[config.mk]
export PLATFORM = ihp-sg13g2
export DESIGN_NAME = shift_s_to_p_rx
export DESIGN_NICKNAME = d
export VERILOG_FILES = /design/src/rtl/shift_s_to_p_rx.sv
export SDC_FILE = /design/constraint.sdc
export NUM_CORES = 1
export LEC_CHECK = 0
export BUFFER_PORTS_ARGS = -buffer_cell sg13g2_buf_2
export CAP_MARGIN = 0
export CELL_PAD_IN_SITES_DETAIL_PLACEMENT = 1
export CELL_PAD_IN_SITES_GLOBAL_PLACEMENT = 1
export CORE_MARGIN = 17
export CORE_UTILIZATION = 39
export DETAILED_ROUTE_END_ITERATION = 10
export GPL_TIMING_DRIVEN = 0
export PLACE_DENSITY = 0.88
export SYNTH_ARGS = -nofsm -noshare
export SYNTH_HDL_FRONTEND = slang
export SYNTH_SLANG_ARGS = --single-unit
[constraint.sdc]
create_clock -name Clock -period 1 [get_ports Clock]
set_input_delay 0.1 -clock Clock [delete_from_list [all_inputs] [get_ports Clock]]
set_output_delay 0.1 -clock Clock [all_outputs]
set_load 0.1 [all_outputs]
[src/rtl/shift_s_to_p_rx.sv]
// Serial-to-parallel receiver: frames an sValid bit stream into WIDTH-bit
// words and hands them off through a valid/ready holding register.
module shift_s_to_p_rx #(
    parameter int WIDTH     = 8,
    parameter bit MSB_FIRST = 1'b1
) (
    input  logic                       Clock,
    input  logic                       rst,
    input  logic                       sIn,
    input  logic                       sValid,
    input  logic                       frame_start,
    output logic [WIDTH-1:0]           data_out,
    output logic                       data_valid,
    input  logic                       data_ready,
    output logic                       busy,
    output logic [$clog2(WIDTH+1)-1:0] bit_count,
    output logic                       overrun
);

    localparam int CW = $clog2(WIDTH+1);

    localparam logic [0:0] IDLE  = 1'b0;
    localparam logic [0:0] SHIFT = 1'b1;

    logic [0:0]       state;
    logic [WIDTH-1:0] sr;
    logic [CW-1:0]    cnt;

    logic             take;
    logic             done;
    logic [WIDTH-1:0] base;
    logic [WIDTH-1:0] next_sr;
    logic [CW-1:0]    next_cnt;

    // frame_start always restarts from an empty register, discarding any partial word
    always_comb begin
        take     = sValid && (frame_start || (state == SHIFT));
        base     = frame_start ? '0 : sr;
        next_cnt = frame_start ? CW'(1) : cnt + CW'(1);
        if (MSB_FIRST)
            next_sr = {base[WIDTH-2:0], sIn};
        else
            next_sr = {sIn, base[WIDTH-1:1]};
        done = take && (next_cnt == CW'(WIDTH));
    end

    always_ff @(posedge Clock) begin
        if (rst) begin
            state <= IDLE;
            sr    <= '0;
            cnt   <= '0;
        end else if (take) begin
            sr <= next_sr;
            if (done) begin
                state <= IDLE;
                cnt   <= '0;
            end else begin
                state <= SHIFT;
                cnt   <= next_cnt;
            end
        end
    end

    // A completed word may replace the held one only if it is being consumed
    always_ff @(posedge Clock) begin
        if (rst) begin
            data_out   <= '0;
            data_valid <= 1'b0;
            overrun    <= 1'b0;
        end else if (done) begin
            if (!data_valid || data_ready) begin
                data_out   <= next_sr;
                data_valid <= 1'b1;
            end else begin
                overrun <= 1'b1;
            end
        end else if (data_valid && data_ready) begin
            data_valid <= 1'b0;
        end
    end

    assign busy      = (state == SHIFT);
    assign bit_count = cnt;

endmodule
==> flow_metrics.py, run 1 <==
metrics = {
    "run_status": {
        "status": "finished with violations",
        "violations": "setup timing",
    },
    "worst_setup_path": {
        "worst_path_largest_cell_delay_ns": 0.20,
        "arrival_ns": 1.07,
        "cp_slowest_cell": "dfrbpq_2",
        "reg2reg_from": "busy",
        "critPathRequiredTime_ns": 1.07,
        "path_cells": "nand3b_1 -> nor4_2 -> buf_2 -> buf_8 -> buf_16 -> nand3_1 -> o21ai_1",
        "worstSetupPathType": "flop to flop",
        "worst_setup_path_start_kind": "flop",
        "worst-r2r-setup-slack_ns": -0.002,
        "r2r_cells": 7,
        "path_max_fanout": 8,
        "r2r_end": "data_out[5]",
        "crit_path_end_kind": "flop",
    },
    "route": {
        "wire_per_inst_microns": 21.5,
        "drtIter0Drc": 53,
        "antenna_left": 0,
        "firstDrtPassIters": 4,
        "drc": 0,
        "drt-total-wl_microns": 3460,
        "vias_per_cell": 5.34,
        "num_vias": 860,
    },
    "placement": {
        "dpl-instance-area_sq_mm": 0.00221,
        "gp_congestion": 0.490,
        "portBuffers": 19,
        "dp_slack_ns": -0.274,
        "hpwlAfterDp_microns": 2510,
    },
    "synthesis": {
        "ys_seq_elements": 22,
        "synth_cell_types": 24,
        "netlist_area_sq_mm": 0.00185,
        "synth_top_area_cell": "dfrbpq_1",
        "yosysWarnings": 1,
        "synth_area_leaders": "dfrbpq_1 (58%), nand2b_1 (4.9%), o21ai_1 (4.9%)",
        "ys.flop_type": "dfrbpq_1",
        "ys_seq_area_share_pct": 58.3,
        "synth.most_common_cell": "dfrbpq_1",
        "synthesis.instances": 101,
        "synth.avg_cell_area_sq_um": 18.3,
        "synth_common_cells": "dfrbpq_1 (22), nand2b_1 (10), o21ai_1 (10)",
        "yosysTopAreaCellShare_pct": 58.3,
    },
    "grt": {
        "gr-total-overflow": 0,
        "grt.total_usage_pct": 5.01,
        "grt_pass1_vias": 894,
        "grt_antenna_before_repair": 0,
        "grt_start_max_net_pins": 9,
        "grt_pass1_wl_microns": 5770,
    },
    "layout": {
        "n_antenna_cell": 0,
        "final_area_sq_mm": 0.00240,
        "syn2layout_area_growth_pct": 29.8,
        "final_nets": 166,
        "layout-drive-gt1-share_pct": 26.1,
    },
    "hold_path": {
        "hp-class": "primary input to flop",
        "whs_path_depth": 3,
        "hold_path_end": "data_out[0]",
        "hold_path.startpoint": "sIn",
    },
    "sta": {
        "timing.final.crit_period_ns": 1.00,
        "max_slew_margin_pct": 91.3,
        "worst_slew_pin_slew_ns": 0.218,
        "max_freq_mhz": 998,
        "rsz0062_at_grt": "true",
        "period_share_pct": 100,
        "hold_viol": 0,
        "drv_fanout": 0,
        "setup_violations": 1,
        "slew_violations": 0,
        "hold_slack_ns": 0.0880,
        "fin_ws_ns": -0.00224,
        "finClkSkew_ns": 0.0118,
    },
    "clocking": {
        "htree_levels": 2,
        "clk_pin_slew_ns": 0.07,
        "clock_path_buffers": 2,
        "numCtsBuffers": 5,
        "cts_tree": "built",
        "clk-insertion-delay-late_ns": 0.20,
        "numClockSinks": 22,
        "cts_root_buffer": "buf_2",
        "cts_hold_buf": 0,
    },
    "power": {
        "vdd_drop_max_uv": 2500,
        "power.density_mw_per_mm2": 668,
        "p_leak_nw": 116,
    },
    "floorplanning": {
        "io_pins": 21,
        "die_h_microns": 103,
        "core-area_sq_mm": 0.00438,
        "start_util_pct": 42.2,
        "rows": 17,
        "tapCellCount": 0,
        "die_area_sq_mm": 0.0106,
        "die_w_microns": 103,
    },
    "run": {
        "drv_cap": 0,
    },
}
worst max-delay path, delay by kind of cell, from the launching register on:
kind / cells / cell delay (ns)
compound gates: 1 / 0.05
buf+inv: 3 / 0.27
flops: 1 / 0.20
simple gates: 3 / 0.35
worst max path at each step:
stage / startpoint / end / slack, ns / depth (start not counted)
floorplan: busy / data_out[3] / -0.13 / 5
finish: busy / data_out[5] / -0.002 / 7
detailed placement: busy / data_out[4] / -0.27 / 6
global route: busy / data_out[5] / -0.1 / 7
CTS: busy / data_out[4] / -0.006 / 6
global placement: sValid / data_out[3] / -0.07 / 6
report_power, final:
group / switching, W / total [W] / internal [W]
clock network: 0.000192 / 0.000310 / 0.000117
logic: 0.0000647 / 0.0000981 / 0.0000334
registers: 0.00000466 / 0.00120 / 0.00119
metal layers:
| metal | global-route usage (%) | up-vias | wire (microns) |
|---|---|---|---|
| Metal1 | - | 462 | - |
| Metal2 | 14.8 | 383 | 2060 |
| Metal3 | 6.38 | 15 | 1330 |
| Metal4 | 0 | 0 | 66 |
| Metal5 | 0 | - | 0 |
area by class of cell:
class	count	area, sq um
plain buffers	6	83.5
clock buffers	6	52.6
clock inverters	2	10.9
fillers	317	1980
inverters	2	10.9
multi-input cells	70	688
flip-flops and latches	22	1090
tie cells	22	160
repair buffers	31	307
registers in the layout, indices dropped and copies added (netlist names):
| signal | count |
|---|---|
| busy | 1 |
| bit_count | 4 |
| sr | 7 |
| data_valid | 1 |
| overrun | 1 |
| data_out | 8 |
logic make-up (layout without fill, tap and decap cells):
family	count (synthesis)	count (layout)	synth area share, %
AOI/OAI and AO/OA	24	24	12.8
and+or+nand+nor	45	45	22.8
muxes	1	1	0.981
buffers and inverters	8	47	4.71
other	1	22	0.393
DFF	22	22	58.3
placed cells by master (no fill, tap or decap):
master,n
inv_1,4
buf_4,2
nand2b_2,1
and2_1,2
nor2b_2,1
nor2_2,1
a221oi_1,1
nand2_2,1
buf_1,13
buf_2,25
and3_1,1
dfrbpq_2,6
nand3b_1,3
mux2_1,1
a22oi_1,6
buf_16,1
a21oi_1,6
a21o_1,1
tiehi,22
nor2b_1,2
o21ai_1,10
nand2_1,4
nand3_1,7
dfrbpq_1,16
nor2_1,9
nand2b_1,10
nor3_1,1
nor3_2,1
nor4_2,1
buf_8,2
timing repair:
item / CTS / global route
endpoints found under the setup margin: 8 / 11
pin swaps: 5 / 2
resized for setup: 6 / 4
setup buffers: 8 / 3
stage by stage:
step           utilization, %  total power [W]  std cells  TNS [ns]
2_1_floorplan               -          0.00129        122    -0.783
3_3_place_gp             49.9          0.00131        141    -0.272
3_5_place_dp             50.4          0.00131        144     -1.23
4_1_cts                  54.2          0.00160        160  -0.00805
5_1_grt                  54.8          0.00166        161    -0.584
6_report                 54.8          0.00160        161  -0.00224
(Power assumes the default switching activity.)
==> inputs of run 2 (changes only) <==
==> constraint.sdc (replaced) <==
create_clock -name Clock -period 0.9 [get_ports Clock]
set_input_delay 0.09 -clock Clock [delete_from_list [all_inputs] [get_ports Clock]]
set_output_delay 0.09 -clock Clock [all_outputs]
set_load 0.1 [all_outputs]
==> flow_metrics.py, run 2 (synthesis results as in run 1) <==
metrics = {
    "worst_setup_path": {
        "path_cells": "nand2b_2 -> nor4_2 -> buf_8 -> buf_16 -> nand3_1 -> o21ai_1",
        "r2r_end": "data_out[4]",
        "reg2reg_from": "bit_count[3]",
        "worst_setup_path_start_kind": "flop",
        "path_max_fanout": 8,
        "worst_path_largest_cell_delay_ns": 0.22,
        "cp_slowest_cell": "nor4_2",
        "crit_path_end_kind": "flop",
        "startpoint": "bit_count[3]",
        "critPathRequiredTime_ns": 0.97,
        "worstSetupPathType": "flop to flop",
        "r2r_cells": 6,
        "worst-r2r-setup-slack_ns": -0.11,
        "arrival_ns": 1.08,
    },
    "sta": {
        "worst_slew_pin_slew_ns": 0.233,
        "hold_viol": 0,
        "rsz0062_at_grt": "true",
        "max_freq_mhz": 985,
        "setup_violations": 9,
        "setup_tns_ns": -0.671,
        "max_slew_margin_pct": 90.7,
        "drv_fanout": 0,
        "fin_ws_ns": -0.115,
        "slew_violations": 0,
        "timing.final.crit_period_ns": 1.01,
        "period_share_pct": 113,
        "finClkSkew_ns": 0.00947,
    },
    "layout": {
        "final_nets": 170,
        "largest_register": "data_out",
        "fillers": 302,
        "seqCellArea_sq_mm": 0.00109,
        "n_antenna_cell": 0,
        "multi_input_area_sq_um": 680,
        "final_common_cell": "buf_2",
        "layout-drive-gt1-share_pct": 24.8,
        "largest_reg_flops": 8,
        "final_cell_mix": "buf_2 (25), tiehi (22), buf_1 (17)",
        "syn2layout_area_growth_pct": 31.0,
        "final_cells": 165,
    },
    "route": {
        "firstDrtPassIters": 3,
        "metal2_length_microns": 2460,
        "drt-total-wl_microns": 3960,
        "num_vias": 888,
        "wl_metal4_microns": 12,
        "vias_per_cell": 5.38,
        "drc": 0,
        "antenna_left": 0,
        "wl_metal3_microns": 1490,
        "drtIter0Drc": 53,
        "wire_per_inst_microns": 24.0,
    },
    "hold_path": {
        "hold_path.startpoint": "sIn",
        "hp-class": "primary input to flop",
        "hold_path_end": "data_out[0]",
        "whs_path_depth": 3,
    },
    "grt": {
        "grt_start_max_net_pins": 9,
        "gr-total-overflow": 0,
        "grt.total_usage_pct": 5.59,
        "grt_pass1_vias": 954,
        "grt_pass1_wl_microns": 6420,
        "grt_antenna_before_repair": 0,
    },
    "clocking": {
        "clock_path_buffers": 2,
        "clk_pin_slew_ns": 0.07,
        "cts_hold_buf": 0,
        "cts_tree": "built",
        "clk-insertion-delay-late_ns": 0.20,
        "cts_root_buffer": "buf_2",
        "numClockSinks": 22,
        "htree_levels": 2,
        "numCtsBuffers": 5,
    },
    "floorplanning": {
        "die_h_microns": 103,
        "die_area_sq_mm": 0.0106,
        "core-area_sq_mm": 0.00438,
        "start_util_pct": 42.2,
        "tapCellCount": 0,
        "rows": 17,
        "die_w_microns": 103,
        "io_pins": 21,
    },
    "power": {
        "power_w": 0.00179,
        "p_leak_nw": 116,
        "vdd_drop_max_uv": 3180,
        "power.density_mw_per_mm2": 737,
    },
    "run": {
        "drv_cap": 0,
    },
    "placement": {
        "portBuffers": 19,
        "dp_cells": 144,
        "dp_slack_ns": -0.374,
        "hpwlAfterDp_microns": 2810,
        "gp_congestion": 0.490,
    },
    "run_status": {
        "status": "finished with violations",
        "violations": "setup timing",
    },
}
==> run 2: cell types whose count changed in the layout (fill, tap and decap cells not counted), sizes merged <==
cell / previous run / this run
buf: 43 / 47
==> run 2: layout make-up <==
class                           instances  area share [%]
Timing Repair Buffer                   35            13.9
Inverter                                2           0.449
Tie cell                               22            6.59
Buffer                                  6            3.45
Multi-Input combinational cell         70            28.1
Sequential cell                        22            44.9
Clock buffer                            6            2.17
Clock inverter                          2           0.449
==> run 2: stage by stage <==
step / utilization [%] / instance area [sq um] / hold slack [ns]
after floorplan: - / 2010 / 0.161
after global placement: 49.9 / 2190 / 0.273
after detailed placement: 50.4 / 2210 / 0.281
after CTS: 54.2 / 2370 / 0.0833
after global routing: 55.3 / 2420 / 0.0858
final: 55.3 / 2420 / 0.0914
==> run 2: worst max path at each step <==
stage | end | slack (ns) | cells after the start
floorplan | data_out[3] | -0.23 | 5
global placement | data_out[5] | -0.18 | 5
detailed placement | data_out[4] | -0.37 | 6
CTS | data_out[4] | -0.07 | 6
global route | data_out[4] | -0.20 | 6
finish | data_out[4] | -0.11 | 6
==> run 2: timing repair <==
| item | CTS | global route |
|---|---|---|
| pin swaps | 6 | 3 |
| setup buffers | 8 | 5 |
| endpoints found under the setup margin | 8 | 20 |
| gates resized for setup | 6 | 3 |
| hold endpoints to repair | 0 | 0 |
==> run 2: routing by layer <==
metal,GRT usage [%],share of wire [%],up-vias
Metal1,-,-,472
Metal2,15.8,62,412
Metal3,7.67,38,4
Metal4,0,0.30,0
Metal5,0,0,-
==> run 2: worst max-delay path, delay by kind of cell, from the launching register on <==
family,cells,cell delay [ns]
buffers and inverters,2,0.21
DFF,1,0.20
and+or+nand+nor,3,0.41
AOI/OAI and AO/OA,1,0.06
==> run 2: power by group <==
| group | switching [W] | total, W | internal, W |
|---|---|---|---|
| Sequential | 0.00000593 | 0.00133 | 0.00132 |
| Clock | 0.000212 | 0.000342 | 0.000130 |
| Combinational | 0.0000738 | 0.000115 | 0.0000408 |
| Total | 0.000292 | 0.00179 | 0.00149 |
==> inputs of run 3 (changes only) <==
--- a/config.mk
+++ b/config.mk
@@ -5,15 +5,16 @@
 export SDC_FILE = /design/constraint.sdc
 export NUM_CORES = 1
 export LEC_CHECK = 0
+export ABC_AREA = 1
 export BUFFER_PORTS_ARGS = -buffer_cell sg13g2_buf_2
 export CAP_MARGIN = 0
 export CELL_PAD_IN_SITES_DETAIL_PLACEMENT = 1
 export CELL_PAD_IN_SITES_GLOBAL_PLACEMENT = 1
 export CORE_MARGIN = 17
-export CORE_UTILIZATION = 39
+export CORE_UTILIZATION = 38
 export DETAILED_ROUTE_END_ITERATION = 10
 export GPL_TIMING_DRIVEN = 0
-export PLACE_DENSITY = 0.88
+export PLACE_DENSITY = 0.87
 export SYNTH_ARGS = -nofsm -noshare
 export SYNTH_HDL_FRONTEND = slang
 export SYNTH_SLANG_ARGS = --single-unit
==> flow_metrics.py, run 3 <==
metrics = {
    "run_status": {
        "status": "finished with violations",
        "violations": "setup timing",
    },
    "synthesis": {
        "synth_top_area_cell": "dfrbpq_1",
        "yosysTopAreaCellShare_pct": 56.3,
        "synth_area_leaders": "dfrbpq_1 (56%), a21oi_1 (8.0%), nor2_1 (6.4%)",
        "ys.flop_type": "dfrbpq_1",
        "synth_common_cells": "dfrbpq_1 (22), a21oi_1 (17), nor2_1 (17)",
        "netlist_area_sq_mm": 0.00192,
        "ys_seq_elements": 22,
        "synth.most_common_cell": "dfrbpq_1",
        "synth.avg_cell_area_sq_um": 15.7,
        "yosysWarnings": 1,
        "ys_seq_area_share_pct": 56.3,
        "synthesis.instances": 122,
        "synth_cell_types": 18,
    },
    "sta": {
        "max_freq_mhz": 1070,
        "worst_slew_pin_slew_ns": 0.220,
        "hold_slack_ns": 0.0526,
        "timing.final.crit_period_ns": 0.934,
        "finClkSkew_ns": 0.00587,
        "rsz0062_at_grt": "true",
        "period_share_pct": 104,
        "hold_viol": 0,
        "max_slew_margin_pct": 91.2,
        "setup_violations": 5,
        "slew_violations": 0,
        "fin_ws_ns": -0.0344,
        "drv_fanout": 0,
    },
    "floorplanning": {
        "start_util_pct": 39.9,
        "rows": 18,
        "io_pins": 21,
        "core-area_sq_mm": 0.00480,
        "die_w_microns": 105,
        "die_area_sq_mm": 0.0110,
        "tapCellCount": 0,
        "die_h_microns": 105,
    },
    "grt": {
        "grt_pass1_vias": 1026,
        "grt_start_max_net_pins": 9,
        "grt_antenna_before_repair": 0,
        "gr-total-overflow": 0,
        "grt_pass1_wl_microns": 6600,
        "grt.total_usage_pct": 5.56,
    },
    "worst_setup_path": {
        "arrival_ns": 1.01,
        "crit_path_end_kind": "flop",
        "worst-r2r-setup-slack_ns": -0.03,
        "cp_slowest_cell": "dfrbpq_2",
        "worst_setup_path_start_kind": "flop",
        "path_max_fanout": 8,
        "r2r_cells": 8,
        "r2r_end": "data_out[6]",
        "worstSetupPathType": "flop to flop",
        "reg2reg_from": "bit_count[0]",
        "startpoint": "bit_count[0]",
        "path_cells": "nand2_2 -> nor2b_2 -> nand2_2 -> nor2b_2 -> buf_8 -> buf_16 -> nand3_1 -> nor2b_1",
        "critPathRequiredTime_ns": 0.98,
        "worst_path_largest_cell_delay_ns": 0.20,
    },
    "hold_path": {
        "hold_path_end": "overrun",
        "whs_path_depth": 2,
        "hp-class": "primary input to flop",
        "hold_path.startpoint": "rst",
    },
    "layout": {
        "largest_reg_flops": 8,
        "final_cell_mix": "buf_2 (23), tiehi (22), inv_1 (17)",
        "syn2layout_area_growth_pct": 38.0,
        "n_antenna_cell": 0,
        "final_nets": 194,
        "final_common_cell": "buf_2",
        "largest_register": "data_out",
        "final_cells": 189,
        "layout-drive-gt1-share_pct": 29.6,
    },
    "placement": {
        "dp_cells": 169,
        "portBuffers": 20,
        "gp_congestion": 0.454,
        "hpwlAfterDp_microns": 2930,
    },
    "route": {
        "firstDrtPassIters": 4,
        "num_vias": 991,
        "wire_per_inst_microns": 22.0,
        "vias_per_cell": 5.24,
        "antenna_left": 0,
        "drt-total-wl_microns": 4160,
        "drc": 0,
        "drtIter0Drc": 59,
    },
    "clocking": {
        "htree_levels": 2,
        "clock_path_buffers": 2,
        "clk-insertion-delay-late_ns": 0.19,
        "cts_hold_buf": 0,
        "clk_pin_slew_ns": 0.04,
        "cts_tree": "built",
        "numClockSinks": 22,
        "cts_root_buffer": "buf_4",
        "numCtsBuffers": 5,
    },
    "power": {
        "power.density_mw_per_mm2": 754,
        "pwr-share-seq_pct": 68.7,
        "p_leak_nw": 126,
        "switchingPower_w": 0.000350,
        "pwr-share-comb_pct": 8.7,
        "clkPwrFrac_pct": 22.6,
        "vdd_drop_max_uv": 4430,
        "p_int_w": 0.00164,
        "p_sw_share_pct": 17.6,
    },
    "run": {
        "drv_cap": 0,
    },
}
==> run 3: changes by cell type after synthesis, sizes merged, moves of 3 or more <==
| cell | change |
|---|---|
| a22oi | -6 |
| inv | +14 |
| nor2 | +7 |
| a21oi | +11 |
| nand3b | -3 |
| nand2b | -9 |
| nand2 | +12 |
==> run 3: per-stage QoR <==
stage	area, sq um	total power (W)	setup TNS (ns)	worst slack, ns	utilization [%]
after floorplan	2090	0.00148	-1.18	-0.137	-
after global routing	2640	0.00208	-0.732	-0.0957	55.1
after detailed placement	2310	0.00152	-3.38	-0.339	48.1
after global placement	2270	0.00151	-0.523	-0.0914	47.2
final	2640	0.00199	-0.0825	-0.0344	55.1
after CTS	2520	0.00198	-0.0275	-0.0184	52.5
==> run 3: repair_timing <==
| action | 4_1_cts | 5_1_grt |
|---|---|---|
| gates cloned | 0 | 0 |
| resized for setup | 11 | 14 |
| pin swaps | 0 | 3 |
| setup buffers | 8 | 5 |
| endpoints found under the setup margin | 15 | 15 |
==> run 3: worst max-delay path by stage <==
stage / to / slack [ns] / cells after the start
3_5_place_dp: data_out[6] / -0.34 / 9
2_1_floorplan: data_out[6] / -0.14 / 6
5_1_grt: data_out[6] / -0.1 / 8
3_3_place_gp: data_out[6] / -0.09 / 8
4_1_cts: data_out[5] / -0.02 / 8
6_report: data_out[6] / -0.03 / 8
==> run 3: cell type report <==
class | count | area (sq um)
buffer | 4 | 78.0
clock buffer | 6 | 79.8
clock inverter | 2 | 10.9
fill | 347 | 2160
inverter | 16 | 92.5
multi-input combinational | 78 | 706
sequential | 22 | 1090
tie | 22 | 160
timing repair buffer | 39 | 428
==> run 3: kinds of logic after synthesis <==
| family | count (synthesis) | synth area share [%] |
|---|---|---|
| other | 1 | 0.379 |
| AOI/OAI and AO/OA | 26 | 12.3 |
| DFF | 22 | 56.3 |
| buffers and inverters | 21 | 8.24 |
| and+or+nand+nor | 52 | 22.8 |
==> run 3: power groups by stage <==
stage	Combinational, W	Sequential (W)	Clock, W
floorplan	0.0000657	0.00141	0
global placement	0.000124	0.00139	0
detailed placement	0.000133	0.00139	0
CTS	0.000142	0.00137	0.000466
global route	0.000190	0.00137	0.000516
finish	0.000173	0.00137	0.000451
==> run 3: critical path: cells and delay by family, from the launching register on <==
kind,cells,cell delay (ns)
and+or+nand+nor,6,0.44
DFF,1,0.20
buffers and inverters,2,0.18
==> run 3: routing by layer <==
layer | part of all wire (%) | up-vias | global-route usage, % | wire (microns)
Metal1 | - | 520 | - | -
Metal5 | 0.38 | - | 0 | 16
Metal3 | 39 | 19 | 7.55 | 1630
Metal2 | 58 | 450 | 15.8 | 2410
Metal4 | 2.6 | 2 | 0 | 108
